===== config.mk =====
export PLATFORM = ihp-sg13g2
export DESIGN_NAME = hazard_ctrl_flat
export DESIGN_NICKNAME = d
export VERILOG_FILES = /design/src/rtl/hazard_ctrl_pkg.sv /design/src/rtl/hazard_ctrl_if.sv /design/src/rtl/hazard_ctrl_fwd_select.sv /design/src/rtl/hazard_ctrl.sv /design/src/flat_wrapper.sv
export SDC_FILE = /design/constraint.sdc
export NUM_CORES = 1
export LEC_CHECK = 0
export BUFFER_PORTS_ARGS = -buffer_cell sg13g2_buf_2
export CAP_MARGIN = 20
export CORE_AREA = 22 22 85 88
export DETAILED_ROUTE_END_ITERATION = 10
export DIE_AREA = 0 0 107 110
export PLACE_DENSITY = 0.75
export REMOVE_ABC_BUFFERS = 1
export SLEW_MARGIN = 0
export SYNTH_ARGS = -nofsm -noshare
export SYNTH_HDL_FRONTEND = slang
export SYNTH_SLANG_ARGS = --single-unit

===== constraint.sdc =====
create_clock -name clk -period 1.24 [get_ports clk]
set_input_delay 0.062 -clock clk [delete_from_list [all_inputs] [get_ports clk]]
set_output_delay 0.062 -clock clk [all_outputs]
set_load 0.005 [all_outputs]

===== src/rtl/hazard_ctrl_pkg.sv =====
// hazard_ctrl_pkg: shared definitions for the hazard/forwarding unit.
//   REG_ADDR_W : architectural register address width
//   RS_DATA    : forward-select code meaning "use register-file data"
//   CNT_W      : width of the load-use stall down-counter
//   hz_state_e : hazard FSM state encoding (also exported for debug)
package hazard_ctrl_pkg;

  localparam int REG_ADDR_W = 5;
  localparam int RS_DATA    = 0;
  localparam int CNT_W      = 2;

  typedef enum logic [1:0] {
    HZ_IDLE     = 2'd0,
    HZ_LU_STALL = 2'd1,
    HZ_MC_WAIT  = 2'd2
  } hz_state_e;

endpackage


===== src/rtl/hazard_ctrl_if.sv =====
// hazard_ctrl_if: bundle between the pipeline (master) and the hazard unit
// (slave).
//   master : drives decode/execute register addresses, load flag, forwarding
//            stage destinations/enables, branch-taken and mul/div handshake;
//            receives operand-mux selects, stall/flush lines, mc_busy and
//            the FSM state for debug.
//   slave  : the mirror image, used by hazard_ctrl.
// Handshake semantics: there is no valid/ready pair here. Every input is a
// level that is valid for the whole cycle it is presented in; mc_start and
// mc_done are single-cycle pulses qualified only by the clock edge that
// follows them, and stall/flush outputs take effect on that same edge.
interface hazard_ctrl_if
  import hazard_ctrl_pkg::*;
#(
  parameter int NUM_FWD = 2,
  parameter int FWD_W   = $clog2(NUM_FWD + 1)
);

  logic [REG_ADDR_W-1:0]         rs1_addr_dec;
  logic [REG_ADDR_W-1:0]         rs2_addr_dec;
  logic [REG_ADDR_W-1:0]         rs1_addr_execute;
  logic [REG_ADDR_W-1:0]         rs2_addr_execute;
  logic [REG_ADDR_W-1:0]         rd_addr_execute;
  logic                          load_execute;
  logic [REG_ADDR_W*NUM_FWD-1:0] fwd_rd_addr;
  logic [NUM_FWD-1:0]            fwd_rd_write;
  logic                          taken;
  logic                          mc_start;
  logic [REG_ADDR_W-1:0]         mc_rd_addr;
  logic                          mc_done;

  logic [FWD_W-1:0]              forward_control_src1;
  logic [FWD_W-1:0]              forward_control_src2;
  logic                          pc_stall;
  logic                          stall_dec;
  logic                          flush_fe;
  logic                          flush_dec;
  logic                          flush_ex;
  logic                          mc_busy;
  hz_state_e                     state_dbg;

  modport master (
    output rs1_addr_dec, rs2_addr_dec, rs1_addr_execute, rs2_addr_execute,
           rd_addr_execute, load_execute, fwd_rd_addr, fwd_rd_write,
           taken, mc_start, mc_rd_addr, mc_done,
    input  forward_control_src1, forward_control_src2, pc_stall, stall_dec,
           flush_fe, flush_dec, flush_ex, mc_busy, state_dbg
  );

  modport slave (
    input  rs1_addr_dec, rs2_addr_dec, rs1_addr_execute, rs2_addr_execute,
           rd_addr_execute, load_execute, fwd_rd_addr, fwd_rd_write,
           taken, mc_start, mc_rd_addr, mc_done,
    output forward_control_src1, forward_control_src2, pc_stall, stall_dec,
           flush_fe, flush_dec, flush_ex, mc_busy, state_dbg
  );

endinterface


===== src/rtl/hazard_ctrl_fwd_select.sv =====
// hazard_ctrl_fwd_select: per-source forwarding priority encoder.
//   src          in  register address read by the execute-stage operand
//   fwd_rd_addr  in  packed destinations of the forwarding stages (0 in LSBs)
//   fwd_rd_write in  write enables of the forwarding stages
//   sel          out RS_DATA when nothing matches, else (stage index + 1)
// The youngest matching stage (lowest index) wins; x0 is never forwarded.
module hazard_ctrl_fwd_select
  import hazard_ctrl_pkg::*;
#(
  parameter int NUM_FWD = 2,
  parameter int FWD_W   = $clog2(NUM_FWD + 1)
) (
  input  logic [REG_ADDR_W-1:0]         src,
  input  logic [REG_ADDR_W*NUM_FWD-1:0] fwd_rd_addr,
  input  logic [NUM_FWD-1:0]            fwd_rd_write,
  output logic [FWD_W-1:0]              sel
);

  // Scan oldest to youngest so the youngest match overwrites older ones.
  always_comb begin
    sel = FWD_W'(RS_DATA);
    for (int i = NUM_FWD - 1; i >= 0; i--) begin
      if (fwd_rd_write[i] && (src != '0) &&
          (fwd_rd_addr[i*REG_ADDR_W +: REG_ADDR_W] == src)) begin
        sel = FWD_W'(i + 1);
      end
    end
  end

endmodule


===== src/rtl/hazard_ctrl.sv =====
// hazard_ctrl: pipeline hazard / forwarding unit.
//   clk, rst : clock, synchronous active-high reset
//   hz       : hazard_ctrl_if.slave (decode/execute addresses, forwarding
//              stages, taken, mul/div start/done in; operand selects,
//              pc_stall/stall_dec, flush_fe/flush_dec/flush_ex, mc_busy and
//              state_dbg out)
// Optional macro HAZARD_PERF_CNT_EN adds perf_stall_cycles and
// perf_flush_events (32-bit wrapping counters, cleared by rst).
// Per-cycle priority: taken > load-use > mul/div scoreboard.
module hazard_ctrl
  import hazard_ctrl_pkg::*;
#(
  parameter int NUM_FWD      = 2,
  parameter int LOAD_USE_LAT = 1,
  parameter int FWD_W        = $clog2(NUM_FWD + 1)
) (
  input  logic          clk,
  input  logic          rst,
  hazard_ctrl_if.slave  hz
`ifdef HAZARD_PERF_CNT_EN
  ,
  output logic [31:0]   perf_stall_cycles,
  output logic [31:0]   perf_flush_events
`endif
);

  hz_state_e             state, state_nxt;
  logic [CNT_W-1:0]      cnt, cnt_nxt;
  logic                  sb_valid;
  logic [REG_ADDR_W-1:0] sb_rd;
  logic                  lu;
  logic                  sb_hz;
  logic                  stall;
  logic                  flush;
  logic [FWD_W-1:0]      sel1, sel2;

  // Forwarding: purely combinational, independent of stall state.
  hazard_ctrl_fwd_select #(.NUM_FWD(NUM_FWD), .FWD_W(FWD_W)) u_fwd1 (
    .src          (hz.rs1_addr_execute),
    .fwd_rd_addr  (hz.fwd_rd_addr),
    .fwd_rd_write (hz.fwd_rd_write),
    .sel          (sel1)
  );

  hazard_ctrl_fwd_select #(.NUM_FWD(NUM_FWD), .FWD_W(FWD_W)) u_fwd2 (
    .src          (hz.rs2_addr_execute),
    .fwd_rd_addr  (hz.fwd_rd_addr),
    .fwd_rd_write (hz.fwd_rd_write),
    .sel          (sel2)
  );

  // Hazard detection.
  assign lu = hz.load_execute && (hz.rd_addr_execute != '0) &&
              ((hz.rd_addr_execute == hz.rs1_addr_dec) ||
               (hz.rd_addr_execute == hz.rs2_addr_dec));

  // A second mul/div issuing while one is outstanding must also wait.
  assign sb_hz = sb_valid &&
                 (((sb_rd != '0) &&
                   ((sb_rd == hz.rs1_addr_dec) || (sb_rd == hz.rs2_addr_dec))) ||
                  hz.mc_start);

  // One-entry scoreboard. A start in the same cycle as done reloads the
  // entry, so busy stays set with the new destination.
  always_ff @(posedge clk) begin
    if (rst) begin
      sb_valid <= 1'b0;
      sb_rd    <= '0;
    end else if (hz.mc_start && (!sb_valid || hz.mc_done)) begin
      sb_valid <= 1'b1;
      sb_rd    <= hz.mc_rd_addr;
    end else if (hz.mc_done) begin
      sb_valid <= 1'b0;
    end
  end

  // FSM: state register.
  always_ff @(posedge clk) begin
    if (rst) begin
      state <= HZ_IDLE;
      cnt   <= '0;
    end else begin
      state <= state_nxt;
      cnt   <= cnt_nxt;
    end
  end

  // FSM: next state. The counter holds the stall cycles still to come
  // after the current one, so LU_STALL leaves when it reads 1.
  always_comb begin
    state_nxt = state;
    cnt_nxt   = cnt;
    if (hz.taken) begin
      state_nxt = HZ_IDLE;
      cnt_nxt   = '0;
    end else begin
      case (state)
        HZ_IDLE: begin
          if (lu) begin
            if (LOAD_USE_LAT > 1) begin
              state_nxt = HZ_LU_STALL;
              cnt_nxt   = CNT_W'(LOAD_USE_LAT - 1);
            end
          end else if (sb_hz) begin
            state_nxt = HZ_MC_WAIT;
          end
        end
        HZ_LU_STALL: begin
          cnt_nxt = cnt - 1'b1;
          if (cnt == CNT_W'(1)) state_nxt = HZ_IDLE;
        end
        HZ_MC_WAIT: begin
          if (hz.mc_done) state_nxt = HZ_IDLE;
        end
        default: begin
          state_nxt = HZ_IDLE;
          cnt_nxt   = '0;
        end
      endcase
    end
  end

  // FSM: outputs. The mul/div wait releases in the mc_done cycle itself.
  always_comb begin
    stall = 1'b0;
    flush = 1'b0;
    if (hz.taken) begin
      flush = 1'b1;
    end else begin
      case (state)
        HZ_IDLE:     stall = lu || sb_hz;
        HZ_LU_STALL: stall = 1'b1;
        HZ_MC_WAIT:  stall = !hz.mc_done;
        default:     stall = 1'b0;
      endcase
    end
  end

  // Everything reads 0 while reset is held.
  assign hz.forward_control_src1 = rst ? FWD_W'(RS_DATA) : sel1;
  assign hz.forward_control_src2 = rst ? FWD_W'(RS_DATA) : sel2;
  assign hz.pc_stall             = stall && !rst;
  assign hz.stall_dec            = stall && !rst;
  assign hz.flush_ex             = stall && !rst;
  assign hz.flush_fe             = flush && !rst;
  assign hz.flush_dec            = flush && !rst;
  assign hz.mc_busy              = sb_valid && !rst;
  assign hz.state_dbg            = state;

`ifdef HAZARD_PERF_CNT_EN
  always_ff @(posedge clk) begin
    if (rst) begin
      perf_stall_cycles <= '0;
      perf_flush_events <= '0;
    end else begin
      if (stall) perf_stall_cycles <= perf_stall_cycles + 32'd1;
      if (hz.taken) perf_flush_events <= perf_flush_events + 32'd1;
    end
  end
`endif

endmodule


===== src/flat_wrapper.sv =====
// flat-port wrapper written by rule: the top's interface ports become plain ports
module hazard_ctrl_flat import hazard_ctrl_pkg::*;
#(
  parameter int NUM_FWD      = 2,
  parameter int LOAD_USE_LAT = 1,
  parameter int FWD_W        = $clog2(NUM_FWD + 1)
)
  (clk, rst, hz_rs1_addr_dec, hz_rs2_addr_dec, hz_rs1_addr_execute, hz_rs2_addr_execute, hz_rd_addr_execute, hz_load_execute, hz_fwd_rd_addr, hz_fwd_rd_write, hz_taken, hz_mc_start, hz_mc_rd_addr, hz_mc_done, hz_forward_control_src1, hz_forward_control_src2, hz_pc_stall, hz_stall_dec, hz_flush_fe, hz_flush_dec, hz_flush_ex, hz_mc_busy, hz_state_dbg);
  hazard_ctrl_if #(.NUM_FWD(NUM_FWD), .FWD_W(FWD_W)) hz_i ();
  input  logic clk;
  input  logic rst;
  input wire logic [$bits(hz_i.rs1_addr_dec)-1:0] hz_rs1_addr_dec;
  input wire logic [$bits(hz_i.rs2_addr_dec)-1:0] hz_rs2_addr_dec;
  input wire logic [$bits(hz_i.rs1_addr_execute)-1:0] hz_rs1_addr_execute;
  input wire logic [$bits(hz_i.rs2_addr_execute)-1:0] hz_rs2_addr_execute;
  input wire logic [$bits(hz_i.rd_addr_execute)-1:0] hz_rd_addr_execute;
  input wire logic [$bits(hz_i.load_execute)-1:0] hz_load_execute;
  input wire logic [$bits(hz_i.fwd_rd_addr)-1:0] hz_fwd_rd_addr;
  input wire logic [$bits(hz_i.fwd_rd_write)-1:0] hz_fwd_rd_write;
  input wire logic [$bits(hz_i.taken)-1:0] hz_taken;
  input wire logic [$bits(hz_i.mc_start)-1:0] hz_mc_start;
  input wire logic [$bits(hz_i.mc_rd_addr)-1:0] hz_mc_rd_addr;
  input wire logic [$bits(hz_i.mc_done)-1:0] hz_mc_done;
  output wire logic [$bits(hz_i.forward_control_src1)-1:0] hz_forward_control_src1;
  output wire logic [$bits(hz_i.forward_control_src2)-1:0] hz_forward_control_src2;
  output wire logic [$bits(hz_i.pc_stall)-1:0] hz_pc_stall;
  output wire logic [$bits(hz_i.stall_dec)-1:0] hz_stall_dec;
  output wire logic [$bits(hz_i.flush_fe)-1:0] hz_flush_fe;
  output wire logic [$bits(hz_i.flush_dec)-1:0] hz_flush_dec;
  output wire logic [$bits(hz_i.flush_ex)-1:0] hz_flush_ex;
  output wire logic [$bits(hz_i.mc_busy)-1:0] hz_mc_busy;
  output wire logic [$bits(hz_i.state_dbg)-1:0] hz_state_dbg;
  assign hz_i.rs1_addr_dec = hz_rs1_addr_dec;
  assign hz_i.rs2_addr_dec = hz_rs2_addr_dec;
  assign hz_i.rs1_addr_execute = hz_rs1_addr_execute;
  assign hz_i.rs2_addr_execute = hz_rs2_addr_execute;
  assign hz_i.rd_addr_execute = hz_rd_addr_execute;
  assign hz_i.load_execute = hz_load_execute;
  assign hz_i.fwd_rd_addr = hz_fwd_rd_addr;
  assign hz_i.fwd_rd_write = hz_fwd_rd_write;
  assign hz_i.taken = hz_taken;
  assign hz_i.mc_start = hz_mc_start;
  assign hz_i.mc_rd_addr = hz_mc_rd_addr;
  assign hz_i.mc_done = hz_mc_done;
  assign hz_forward_control_src1 = hz_i.forward_control_src1;
  assign hz_forward_control_src2 = hz_i.forward_control_src2;
  assign hz_pc_stall = hz_i.pc_stall;
  assign hz_stall_dec = hz_i.stall_dec;
  assign hz_flush_fe = hz_i.flush_fe;
  assign hz_flush_dec = hz_i.flush_dec;
  assign hz_flush_ex = hz_i.flush_ex;
  assign hz_mc_busy = hz_i.mc_busy;
  assign hz_state_dbg = hz_i.state_dbg;
  hazard_ctrl #(.NUM_FWD(NUM_FWD), .LOAD_USE_LAT(LOAD_USE_LAT), .FWD_W(FWD_W)) u_core (.clk(clk), .rst(rst), .hz(hz_i));
endmodule

[Word-level counts from Yosys, hierarchy flattened]
Cells that the tools add are included.
Word-level totals
  register bits: 10
  input bits: 48
  output and inout bits: 12
  word-level logic and storage cells: 70
Operators by class
  add/sub/neg operators: 1
  equality and inequality tests: 15
  multiplexer cells: 17
  reductions and logical operators: 33
Operators with widths (count)
  $eq A5 B5 Y1: 8
  $mux W2: 10
  $reduce_bool A5 Y1: 4
  $logic_and A1 B1 Y1: 16
  $pmux W2 S3: 1
  $logic_or A1 B1 Y1: 5
  $eq A2 B1 Y1 const B: 2
  $mux W1: 4
  $ne A2 B1 Y1 const B: 2
  $ne A2 B2 Y1 const B: 2
  $pmux W2 S2: 1
  $reduce_and A4 Y1: 1
  $reduce_or A2 Y1: 2
  $logic_not A1 Y1: 3
  $pmux W1 S3: 1
  $eq A2 B2 Y1 const B: 1
  $logic_not A2 Y1: 1
  $reduce_bool A2 Y1: 1
  $sub A2 B1 Y2 const B: 1

[Depth between registers and ports, before layout]
Gate-level depths: netlist of the first run.
  depth after elaboration: 9
  depth in mapped cells: 7
  gate-level depth less buffers: 6

[Cells and area by module]
From an unflattened synthesis of the first run, not the netlist that was laid out.
Unflattened totals
  cell total of the unflattened synthesis: 115
  area, all modules: 1613.0 µm²
Modules (own cells, without submodules)
  hazard_ctrl: instances 1, cells an instance 81, area an instance 1108.6 µm², sequential area each 342.9 µm²
  hazard_ctrl_fwd_select: instances 2, cells an instance 17, area an instance 252.2 µm², sequential area each 0.0 µm²

[Worst setup path before layout of the first run]
OpenSTA, ideal clock, no wires.
  kind: register to output
  start point: reg u_core.sb_rd[3]
  end point: out hz_pc_stall
  data arrival time: 0.944 ns
  required time: 1.178 ns
  path slack: 0.234 ns
  stages on the path, launching flop included: 8
  path through: dfrbpq_1 -> xor2_1 -> nor3_1 -> nand3_1 -> a22oi_1 -> o21ai_1 -> a221oi_1 -> buf_1
Between the ends
  word-level cells in the longest chain between the ends: 9
  elaborated cells on any way between the ends: 11
RTL lines
  from (decl): line hazard_ctrl.sv:30  | logic [REG_ADDR_W-1:0] sb_rd;
  from (signal assigned): line hazard_ctrl.sv:71  | sb_rd <= hz.mc_rd_addr;
  $eq A5 B5 Y1: line hazard_ctrl.sv:60  | ((sb_rd == hz.rs1_addr_dec) || (sb_rd == hz.rs2_addr_dec))) ||
  $logic_or A1 B1 Y1: line hazard_ctrl.sv:60
  $logic_and A1 B1 Y1 (*): line hazard_ctrl.sv:59  | (((sb_rd != '0) &&
  $logic_or A1 B1 Y1 (*): line hazard_ctrl.sv:60
  $logic_and A1 B1 Y1 (*): line hazard_ctrl.sv:58  | assign sb_hz = sb_valid &&
  $logic_or A1 B1 Y1 (*): line hazard_ctrl.sv:131  | HZ_IDLE: stall = lu || sb_hz;
  $pmux W1 S3 (*): line hazard_ctrl.sv:130  | case (state)
  $mux W1 (*): line hazard_ctrl.sv:127  | if (hz.taken) begin
  $logic_and A1 B1 Y1 (*)
  to (decl): line flat_wrapper.sv:26  | output wire logic [$bits(hz_i.pc_stall)-1:0] hz_pc_stall;
Mark *: on every way between the ends. The rest lies on a longest branch, timed or not.

[Worst setup path after layout of the first run]
  start point: reg u_core.sb_rd[1]
  end point: out hz_stall_dec
Between the ends
  word-level cells in the longest chain between the ends: 9
  elaborated cells on any way between the ends: 11
RTL lines
  $eq A5 B5 Y1: line hazard_ctrl.sv:60
  $logic_or A1 B1 Y1: line hazard_ctrl.sv:60
  $logic_and A1 B1 Y1 (*): line hazard_ctrl.sv:59
  $logic_or A1 B1 Y1 (*): line hazard_ctrl.sv:60
  $logic_and A1 B1 Y1 (*): line hazard_ctrl.sv:58
  $logic_or A1 B1 Y1 (*): line hazard_ctrl.sv:131
  $pmux W1 S3 (*): line hazard_ctrl.sv:130
  $mux W1 (*): line hazard_ctrl.sv:127
  $logic_and A1 B1 Y1 (*): line hazard_ctrl.sv:143  | assign hz.stall_dec = stall && !rst;
  to (decl): line flat_wrapper.sv:27  | output wire logic [$bits(hz_i.stall_dec)-1:0] hz_stall_dec;
Marks and branches as above.

==> impl_summary.md, run 1 <==
Flow run
Max-cap violations in this run came to 0.

STA
The maximum clock skew at final layout is between 8 and 9 ps. The final number of max-transition violations is 0. The routed design could run at a clock period as short as between 1000 and 1500 ps.

The worst setup margin is -7.682 ps. Static timing analysis puts the maximum clock frequency at roughly 0.80 GHz. The max-fanout violation count is 0. In this run the tightest slew margin relative to its limit is 0.9192.

The worst-case hold slack is roughly 84 ps. The final-report hold violation count was 0. At the pin with the least slew margin, the transition time is slightly above 200 ps. In the finished design, the share of the clock period the worst path needs comes to 1.006.

Setup repair after global routing could not meet its margin everywhere. The final-report setup violation count is 3.

Clock network
The clock-pin slew on the worst setup and hold paths is 50 ps. The tree is rooted in a buf_2. The latest clock arrival within the worst-skew pair is about 150 ps. Counting every sink on the clock net gives 7.

Buffers inserted during clock tree synthesis total 3. The buffer levels on the longest clock path is 2. TritonCTS built the clock tree.

The number of H-tree levels is 1.

Detailed routing
In the routed design, unresolved DRC markers number 0. After the first detailed-routing iteration, the DRC count stood at 42. Using the TritonRoute via totals, the vias-per-cell ratio works out to about 5. The routed design has 4527 µm of wire. Once detail routing completed, the nets flagged for antenna violations numbered 0. Dividing the detail-routed wire length by the instance count gives around 25 µm. For this run, the detailed router's first-pass iteration total came to 4. The vias after detailed routing is 938.

Worst setup path
Walking the worst path, the cells encountered are xor2_1, nor3_2, nand3_1, a22oi_1, o21ai_1, a221oi_1, buf_2. The data arrival time of the worst path is 1190 ps. Along the worst path, the maximum fanout reaches 3. STA puts the critical path data required time at 1180 ps. The critical path's top delay family is compound AO/OA/AOI/OAI gates. STA classifies the critical path endpoint as an output port.

The sort of element at the start of the critical path is a flip-flop. The critical path class is reg -> out. The setup check on the worst reg-to-reg path leaves a slack of 250 ps.

The largest stage delay on the critical path is 210 ps. The standard cell with the maximum stage delay on the critical path is dfrbpq_2. The number of buffers and inverters on the critical path is 1.

GRT
The first global-routing pass estimated around 6700 µm of wire. The all-layer global routing usage is 0.05328. The number of antenna violations at the first check in global routing is 0. The via count of the first global-routing pass is 1039. Entering global routing, the biggest net connects 9 pins. The aggregate global routing overflow is 0.

Layout
The area added between synthesis and finish is 41.23%. Measured on the finished design, the core utilization comes to 0.5352. The post-route cell area is roughly 2200 µm². The diode insertion count for antenna repair is 0. Excluding fillers, the count of instances in the completed layout stands at between 150 and 200.

The share of final-layout standard cells stronger than drive strength 1 is 0.3661. The final layout contains approximately 230 nets.

Status
The flow ran to the end, but the final reports show violations. The checks that failed: negative setup slack.

Power
The worst-case IR drop observed on VDD is ~4.4 mV. The static leakage is 130.1 nW. Dividing total power by cell area gives a power density of between 200 and 300 nW/µm².

Synth
The prevailing post-synth register cell is dfrbpq_1. The mean instance size in the synthesized netlist is 13.43 µm². For this run, the register share of the synthesized area comes to 0.2239. The biggest area consumer among synthesized cells is xnor2_1. The Yosys warning count is 1. By count the netlist is led by xnor2_1, xor2_1, nand3_1. Counting every instance in the synthesized netlist gives around 110. In this run, synthesis produced a sequential element count of 7. Synthesis instantiated 22 different standard cells from the library.

The most common cell in the synthesized netlist is xnor2_1. Yosys attributes the largest share of cell area to xnor2_1, dfrbpq_1, xor2_1, nand3_1, nor4_1. The area share of the leading cell type in the synthesized netlist is 0.2275. The cell area after technology mapping is 1531 µm².

Placed design
In this run, placement finished with an instance count of about 180. In this run the cell area measured after placement is between 2000 and 2500 µm². During placement, the flow inserted port buffers numbering 58. Routability-driven placement finished with a final weighted congestion of roughly 0.60. OpenSTA, run right after detailed placement, puts the worst setup slack at just over 90 ps. The half-perimeter wire length after detailed placement is between 4000 and 5000 µm.

Die
The initial utilization of the core area, before any placement, comes to 0.3790. The number of tapcells is 0. The floorplan has 17 rows. The die covers around 12000 µm². After floorplanning, the core was sized to cover slightly above 4000 µm². Measured along the x axis, the die boundary spans between 100 and 150 µm. 60 I/O pins were placed.

The die span in y is ~110 µm.

Worst hold path
The min-delay analysis places its worst path in the category in -> reg.
-- worst reg2reg max path: stages (launching register included) --
cell,delay [ps]
dfrbpq_2,210
xor2_1,110
nor3_2,110
nand3_1,90
a22oi_1,110
o21ai_1,90
buf_1,80
o21ai_1,70
-- cells in the final DEF, fill, tap and decap left out, drive strengths merged --
cell type  Yosys  routed
nand4          4       4
xnor2         24      24
tielo          1       1
nor2           1       1
a221oi         1       1
o21ai          3       3
or4            1       1
nand2          8       8
nand2b         2       2
dfrbpq         7       7
xor2          16      16
inv            2       3
nand3          9       9
tiehi          1       7
a22oi          1       1
nor2b          8       8
buf            5      67
nor3           4       4
a21oi          7       7
nor4           7       7
or2            1       1
or3            1       1
-- timing repair --
action	CTS	global route
gates resized for setup	6	0
hold buffers	0	0
setup buffers	4	0
pin swaps	7	4
endpoints found under the setup margin	3	3
-- where the power goes --
part	total, mW	switching [mW]	internal [mW]
logic	0.198	0.0916	0.106
clock network	0.102	0.0514	0.0501
registers	0.328	0.00754	0.320
-- stage by stage --
step | power (mW) | setup TNS (ps)
finish | 0.6274 | -20.53
global route | 0.6569 | -216.7
CTS | 0.6307 | -89.42
detailed placement | 0.5193 | 0
global placement | 0.5113 | 0
floorplan | 0.4189 | 0
-- layout make-up --
class	instances	area, µm²
Sequential cell	7	350.2
Clock inverter	1	5.443
Fill cell	238	1878
Multi-Input combinational cell	98	1141
Tie cell	8	58.06
Clock buffer	3	27.22
Inverter	2	10.89
Timing Repair Buffer	64	569.7
-- layer usage --
metal   routed length (µm)  GRT usage  vias to the layer above
Metal2                2365     0.1340                      408
Metal5                   0          0                        -
Metal4                  34          0                        0
Metal3                2126    0.08439                        8
Metal1                   -          -                      522
-- final timing paths --
check,from,endpoint,depth (start not counted)
worst max-delay path,u_core.sb_rd[1]$_SDFFE_PP0P_,hz_stall_dec,7
worst min-delay path,hz_mc_rd_addr[2],u_core.sb_rd[2]$_SDFFE_PP0P_,3
worst max register to register,u_core.sb_rd[1]$_SDFFE_PP0P_,u_core.hz.state_dbg[1]$_SDFFE_PP0P_,7
worst min register to register,u_core.sb_rd[2]$_SDFFE_PP0P_,u_core.sb_rd[2]$_SDFFE_PP0P_,2
-- flip-flops by register name, indices dropped and copies added (netlist names) --
name	flops
u_core.sb_rd	5
u_core.hz.state_dbg	1
u_core.sb_valid	1
-- logic make-up after synthesis --
group | count (synthesis) | share of synthesized area
other | 2 | 0.009479
buffers and inverters | 7 | 0.03081
and+or+nand+nor | 46 | 0.2808
DFF | 7 | 0.2239
xor gates and xnor gates | 40 | 0.3792
AOI/OAI and AO/OA | 12 | 0.07581
No activity file was read; power rests on OpenSTA's default activity.
==> run 2, diff against run 1 <==
- CORE_AREA: 22 22 85 88 -> unset
- CORE_UTILIZATION: unset -> 24
- DIE_AREA: 0 0 107 110 -> unset
- PLACE_DENSITY: 0.75 -> 0.52
- clock period: 1.24 -> 1.35 ns (I/O delays scaled with it)
==> run 2 against run 1 <==
  * The run now ends clean
  * Non-clock buffer count fell by 1
  * Via count rose by 3.1%
  * Largest power group unchanged
  * Register-to-register slack improved by 110 ps
  * First-iteration DRC count rose by 71%
==> impl_summary.md, run 2 (synthesized netlist as in run 1, its figures left out) <==
STA
The final-report hold violation count is 0 (unchanged). The top achievable clock speed is approximately 0.78 GHz. The final-report setup violation count is 0 (was 3).

The ratio of final minimum period to clock period is 0.9446. The minimum clock period is roughly 1300 ps. Setup repair after global routing missed its margin: yes (unchanged).

The measured slew at the worst slew-check pin is 198.1 ps (was 202.7 ps). The final number of max-transition violations came to 0 (unchanged). The max-fanout violation count is 0 (unchanged).

The worst slew margin relative to its limit came to 0.9210 (was 0.9192). The maximum clock skew at final layout is 1.267 ps (was 8.834 ps).

Die
The die span in y is 114.9 µm (was 110 µm). The count of boundary I/O pins is 60 (unchanged). The effective utilization at floorplan came to 0.2558 (was 0.3790). The row count was 20 (was 17). The die outline area is 13200 µm² (was 11770 µm²). The floorplan die width came to 114.9 µm (was 107 µm). The number of tapcells is 0 (unchanged).

The placeable core region came to 5988 µm² (was 4041 µm²).

Power
The static leakage is 245.1 nW (was 130.1 nW). The relative contribution of combinational cells to total power came to 0.294 (was 0.315). The switching power is 0.1387 mW (was 0.1505 mW). The switching share of total power was 0.2258 (was 0.2399). The sequential share of power was 0.492 (was 0.523). The clock share of power is 0.214 (was 0.162). The design internal power is 0.4754 mW (was 0.4767 mW). The power density normalized to cell area is 283.8 nW/µm² (was 290.1 nW/µm²). The peak supply drop is 0.8215 mV (was 4.383 mV).

Layout
Commonest non-fill, non-tap cells in the layout: buf_2, xnor2_1, xor2_1 (unchanged). The net total in the final layout is 231 (was 232). The diode insertion count for antenna repair is 0 (unchanged). The area added between synthesis and finish was 41.35% (was 41.23%).

The post-route cell area is 2165 µm² (was 2163 µm²). The most common cell after layout, fill and taps aside is buf_2 (unchanged). The largest register by flop count is u_core.sb_rd (unchanged). The flip-flop count of the largest register, all copies and words added is 5 (unchanged). The post-route core utilization came to 0.3615 (was 0.5352). The share of final-layout standard cells stronger than drive strength 1 is 0.3626 (was 0.3661).

Worst hold path
The type of the most critical hold path is in -> reg (unchanged). The number of stages on the worst hold path was 3 (unchanged).

Clock network
The clock sink count is 7 (unchanged). The clock-pin slew on the worst setup and hold paths is 30 ps (was 50 ps). The number of H-tree levels is 1 (unchanged).

The latest clock arrival within the worst-skew pair is 160 ps (was 150 ps). The clock buffer count from CTS was 3 (unchanged). The count of hold buffers inserted by post-cts repair came to 0 (unchanged).

The buffer levels on the longest clock path is 2 (unchanged). The clock root buffer master was buf_4 (was buf_2). The CTS tree was done (unchanged).

GRT
The largest net degree at the start of global routing was 9 (unchanged). The global-route track usage on Metal3 came to 0.07480 (was 0.08439). The aggregate global routing overflow is 0 (unchanged).

The number of antenna violations at the first check in global routing was 0 (unchanged). The via count of the first global-routing pass is 1073 (was 1039). The peak-usage layer in the global routing report is Metal2 (unchanged). The global routing Metal4 resource utilization is 0.007695 (was 0). The wire length of the first global-routing pass is 6811 µm (was 6688 µm). The all-layer global routing usage is 0.04814 (was 0.05328). The global-route Metal2 utilization is 0.1158 (was 0.1340).

Placed design
The routability-driven placement congestion ratio came to 0.5751 (was 0.5991). The count of port buffers added during placement is 58 (unchanged). The half-perimeter wire length after detailed placement came to 4097 µm (was 4031 µm).

The post-place instance area came to 2072 µm² (was 2079 µm²).

Worst setup path
The critical path capture point type is an output port (unchanged). The internal reg-to-reg setup slack is 360 ps (was 250 ps). The required time of the worst setup path came to 1280 ps (was 1180 ps).

The destination of the worst register-to-register timing path is u_core.hz.state_dbg[1]$_SDFFE_PP0P_ (unchanged). The launch instance of the worst register-to-register path is u_core.sb_rd[3]$_SDFFE_PP0P_ (was u_core.sb_rd[1]$_SDFFE_PP0P_). The largest fanout of any net on the critical path is 4 (was 3). The sort of element at the start of the critical path is a flip-flop (unchanged). The critical path class was reg -> out (unchanged).

The worst setup path endpoint is hz_stall_dec (unchanged). The data arrival time of the worst path came to 1210 ps (was 1190 ps). The count of cells along the worst register-to-register path is 7 (unchanged). The worst setup path startpoint is u_core.sb_rd[3]$_SDFFE_PP0P_ (was u_core.sb_rd[1]$_SDFFE_PP0P_).

Status
Outcome: finished clean (was finished with violations).

Detailed routing
The count of TritonRoute iterations in the first routing pass came to 4 (unchanged). The number of remaining DRC errors came to 0 (unchanged). The antenna violation net count after detailed routing is 0 (unchanged). The number of DRC markers in iteration 0 is 72 (was 42). The vias after detailed routing is 967 (was 938). The per-cell via count in the routed design is 5.313 (was 5.126).

The average routed wire per standard cell came to 24.93 µm (was 24.74 µm). The total routed wirelength is 4537 µm (was 4527 µm).

Flow run
The number of violations of the max-capacitance limit is 0 (unchanged).
-- run 2: through the flow --
step | setup WS [ps] | power [mW] | TNS (ps) | hold WS [ps] | instances
global route | -45.27 | 0.6465 | -133.8 | 90.93 | 182
global placement | 261.8 | 0.4727 | 0 | 246.8 | 174
CTS | 37.76 | 0.6120 | 0 | 80.30 | 178
finish | 74.73 | 0.6143 | 0 | 83.19 | 182
detailed placement | 223.5 | 0.4792 | 0 | 249.8 | 174
floorplan | 408.0 | 0.3848 | 0 | 120.2 | 115
-- run 2: area by class of cell --
class                           count  area [µm²]
Fill cell                         416        3823
Multi-Input combinational cell     98        1134
Timing Repair Buffer               63       562.5
Sequential cell                     7       350.2
Tie cell                            8       58.06
Clock buffer                        3       43.55
Inverter                            2       10.89
Clock inverter                      1       5.443
-- run 2: layer usage --
metal / wire length (µm) / part of all wire / vias up
Metal1: - / - / 522
Metal2: 2228 / 0.49 / 425
Metal3: 2137 / 0.47 / 20
Metal4: 171 / 0.038 / 0
Metal5: 0 / 0 / -
-- run 2: repair_timing --
item	in CTS	in global routing
setup endpoints to repair	0	3
setup buffers	0	4
gates resized for setup	0	5
-- run 2: how the worst min path moves through the flow --
| stage | startpoint | endpoint | slack (ps) |
|---|---|---|---|
| 3_5_place_dp | hz_mc_rd_addr[0] | u_core.sb_rd[0]$_SDFFE_PP0P_ | 250 |
| 5_1_grt | hz_mc_rd_addr[3] | u_core.sb_rd[3]$_SDFFE_PP0P_ | 90 |
| 4_1_cts | hz_mc_rd_addr[0] | u_core.sb_rd[0]$_SDFFE_PP0P_ | 80 |
| 6_report | hz_mc_rd_addr[0] | u_core.sb_rd[0]$_SDFFE_PP0P_ | 80 |
| 3_3_place_gp | hz_mc_rd_addr[2] | u_core.sb_rd[2]$_SDFFE_PP0P_ | 250 |
| 2_1_floorplan | rst | u_core.sb_rd[0]$_SDFFE_PP0P_ | 120 |
-- run 2: power groups by stage --
stage               clock network, mW  registers, mW  logic, mW
floorplan                           0          0.302     0.0830
global placement                    0          0.303      0.170
detailed placement                  0          0.303      0.176
CTS                             0.135          0.300      0.177
global route                    0.142          0.303      0.201
finish                          0.131          0.302      0.181
-- run 2: worst max-delay path, stage by stage, from the launching register on --
cell      delay, ps
dfrbpq_2        200
xor2_1          110
nor3_1          110
nand3_1          80
a22oi_1         100
o21ai_1         100
a221oi_1        210
buf_2           130
==> run 3, diff against run 2 <==
- ABC_AREA: unset -> 1
- PLACE_DENSITY: 0.52 -> 0.51
==> run 3 against run 2 <==
  * Cell count is 16% higher
  * Die area up 5.3%
  * Critical path depth is 3 higher
  * Synthesized area up 7.7%
  * Clock-buffer cell count unchanged
  * Sequential power hardly changed
  * Core utilization fell by 1.8 points
  * Fmax increased by 11%
  * Flip-flop and latch count unchanged
  * Global-route usage shrank 0.49 points
  * First-iteration DRC count down 39%
  * Largest cell class unchanged
==> impl_summary.md, run 3 <==
Layout
The diode insertion count for antenna repair was 0 (unchanged). The share of final-layout standard cells stronger than drive strength 1 was 0.3113 (was 0.3626). The most common cell after layout, fill and taps aside is buf_2 (unchanged). The register cell area after layout is 342.9 µm² (was 350.2 µm²).

The post-route cell area is 2253 µm² (was 2165 µm²). The area added between synthesis and finish is 36.63% (was 41.35%). The number of cells in the finished layout apart from fillers came to 212 (was 182). The total area of multi-input combinational cells is 1136 µm² (was 1134 µm²). The largest register by flop count is u_core.sb_rd (unchanged).

The post-route core utilization came to 0.3439 (was 0.3615). The number of inserted filler cells in the final layout is 479 (was 416). Commonest non-fill, non-tap cells in the layout: buf_2, inv_1, xnor2_1 (was buf_2, xnor2_1, xor2_1).

The net total in the final layout is 261 (was 231). The flip-flop count of the largest register, all copies and words added is 5 (unchanged).

Synth
Most instantiated cells after synthesis: inv_1, xnor2_1, nand2_1 (was xnor2_1, xor2_1, nand3_1). The register bit count reported by yosys is 7 (unchanged). The biggest area consumer among synthesized cells is dfrbpq_1 (was xnor2_1).

The mean instance size in the synthesized netlist is 11.30 µm² (was 13.43 µm²). The proportion of synthesized chip area in sequential cells is 0.2079 (was 0.2239). The cell area after technology mapping is 1649 µm² (was 1531 µm²). The leading cell type by number of instances after synthesis is inv_1 (was xnor2_1). The post-synthesis cell type count is 22 (unchanged). The Yosys warning count was 1 (unchanged). Top cells by area, synth: dfrbpq_1, xnor2_1, nand2_1, inv_1, a21oi_1 (was xnor2_1, dfrbpq_1, xor2_1, nand3_1, nor4_1). The prevailing post-synth register cell is dfrbpq_1 (unchanged). The area share of the leading cell type in the synthesized netlist was 0.2079 (was 0.2275). The gate count after technology mapping is 146 (was 114).

STA
The final number of max-transition violations is 0 (unchanged). The setup total negative slack is 0 ps (unchanged). The minimum clock period is 1147 ps (was 1275 ps).

The worst-case hold slack was 46.85 ps (was 83.19 ps). The final-report hold violation count is 0 (unchanged). The worst setup margin is 203.2 ps (was 74.73 ps).

The worst slew margin relative to its limit is 0.9036 (was 0.9210). Setup repair after global routing missed its margin: no (was yes). The top achievable clock speed is 0.8720 GHz (was 0.7842 GHz). The measured slew at the worst slew-check pin was 241.7 ps (was 198.1 ps).

The max-fanout violation count came to 0 (unchanged). The final-report setup violation count is 0 (unchanged). The maximum clock skew at final layout is 2.153 ps (was 1.267 ps). The ratio of final minimum period to clock period is 0.8495 (was 0.9446).

Worst setup path
The critical path capture point type is an output port (unchanged). The largest fanout of any net on the critical path is 4 (unchanged). The largest stage delay on the critical path was 220 ps (was 210 ps). The worst path buffer plus inverter count is 1 (unchanged). The standard cell with the maximum stage delay on the critical path is dfrbpq_1 (was a221oi_1).

The critical path class is reg -> out (unchanged). The internal reg-to-reg setup slack is 430 ps (was 360 ps). The data arrival time of the worst path is 1080 ps (was 1210 ps).

The critical path's top delay family is simple AND/OR/NAND/NOR gates (was compound AO/OA/AOI/OAI gates). The required time of the worst setup path was 1280 ps (about the same). Worst path cell trace: xnor2_1, nand2_1, nor2_2, nand2_1, nand2_1, nand2_2, nand2_2, nand2_1, a21oi_1, buf_2 (was xor2_1, nor3_1, nand3_1, a22oi_1, o21ai_1, a221oi_1, buf_2). The most numerous cell type found on the critical path is nand2_1. The sort of element at the start of the critical path is a flip-flop (unchanged).

Clock network
The number of gates resized after CTS is 0 (unchanged). The clock-pin slew on the worst setup and hold paths was 40 ps (was 30 ps). The latest clock arrival within the worst-skew pair is 160 ps (about the same). The CTS tree is done (unchanged).

The clock buffer count from CTS was 3 (unchanged). The setup fix buffers added after clock tree synthesis was 0 (unchanged). The number of H-tree levels came to 1 (unchanged). The count of hold buffers inserted by post-cts repair was 0 (unchanged). The buffer levels on the longest clock path is 2 (unchanged).

The clock root buffer master is buf_4 (unchanged). The clock sink count is 7 (unchanged).

GRT
The wire length of the first global-routing pass came to 6840 µm (was 6811 µm). The largest net degree at the start of global routing is 9 (unchanged). The all-layer global routing usage came to 0.04324 (was 0.04814). The number of antenna violations at the first check in global routing is 0 (unchanged). The aggregate global routing overflow is 0 (unchanged). The via count of the first global-routing pass is 1162 (was 1073).

Die
The row count is 21 (was 20). The number of tapcells is 0 (unchanged). The effective utilization at floorplan is 0.2517 (was 0.2558). The die span in y is 117.9 µm (was 114.9 µm). The placeable core region was 6554 µm² (was 5988 µm²). The die outline area is 13900 µm² (was 13200 µm²). The count of boundary I/O pins was 60 (unchanged). The floorplan die width is 117.9 µm (was 114.9 µm).

Detailed routing
The number of DRC markers in iteration 0 is 44 (was 72). The number of remaining DRC errors is 0 (unchanged). The total routed wirelength came to 4375 µm (was 4537 µm). The vias after detailed routing was 1048 (was 967). The per-cell via count in the routed design came to 4.943 (was 5.313).

The average routed wire per standard cell was 20.64 µm (was 24.93 µm). The count of TritonRoute iterations in the first routing pass is 4 (unchanged). The antenna violation net count after detailed routing came to 0 (unchanged).

Placed design
The routability-driven placement congestion ratio came to 0.5620 (was 0.5751). The count of port buffers added during placement is 58 (unchanged). The half-perimeter wire length after detailed placement is 3958 µm (was 4097 µm). The post-place setup slack is 375.2 ps (was 223.5 ps). The post-place instance area is 2205 µm² (was 2072 µm²). The number of instances in the placed design was 208 (was 174).

Worst hold path
The type of the most critical hold path was in -> reg (unchanged).

Status
Outcome: finished clean (unchanged).

Power
The power density normalized to cell area is 279.4 nW/µm² (was 283.8 nW/µm²). The peak supply drop is 4.358 mV (was 0.8215 mV). The total power consumption of the routed design came to 0.6296 mW (was 0.6143 mW).

The static leakage is 272.0 nW (was 245.1 nW).

Flow run
The number of violations of the max-capacitance limit is 0 (unchanged).
## run 3: cell types whose count changed after synthesis, moves of 4 or more
cell and change:
a21oi_1 +5, a22oi_1 +4, inv_1 +20, nand2_1 +12, nor2_1 +5, nor2b_1 -7
o21ai_1 +6, xor2_1 -9
## run 3: path summary, 6_finish.rpt
check | cells past startpoint | start | end
worst max-delay path | 10 | u_core.sb_rd[3]$_SDFFE_PP0P_ | hz_flush_ex
worst min-delay path | 2 | rst | u_core.sb_valid$_SDFFE_PP0P_
worst max register to register | 9 | u_core.sb_rd[3]$_SDFFE_PP0P_ | u_core.hz.state_dbg[1]$_SDFFE_PP0P_
worst min register to register | 2 | u_core.hz.state_dbg[1]$_SDFFE_PP0P_ | u_core.hz.state_dbg[1]$_SDFFE_PP0P_
## run 3: routing by layer
| metal | up-vias | routed length (µm) | track usage |
|---|---|---|---|
| Metal1 | 602 | - | - |
| Metal2 | 444 | 2114 | 0.09467 |
| Metal3 | 2 | 2256 | 0.07969 |
| Metal4 | 0 | 4 | 0 |
| Metal5 | - | 0 | 0 |
## run 3: area by class of cell
| class | count | share of cell area |
|---|---|---|
| multi-input combinational | 110 | 0.5040 |
| sequential | 7 | 0.1522 |
| clock inverter | 1 | 0.002415 |
| inverter | 23 | 0.05636 |
| clock buffer | 3 | 0.01932 |
| timing repair buffer | 60 | 0.2399 |
| tie | 8 | 0.02576 |
## run 3: report_power, final
group	switching, mW	internal [mW]
clock network	0.0509	0.0834
logic	0.0935	0.0964
registers	0.00932	0.296
total	0.154	0.476
## run 3: cell families after synthesis
group                     count (synthesis)  share of synthesized area
other                                     2                   0.008802
xor gates and xnor gates                 28                     0.2465
buffers and inverters                    27                    0.09462
DFF                                       7                     0.2079
AOI/OAI and AO/OA                        26                     0.1484
and+or+nand+nor                          56                     0.2938
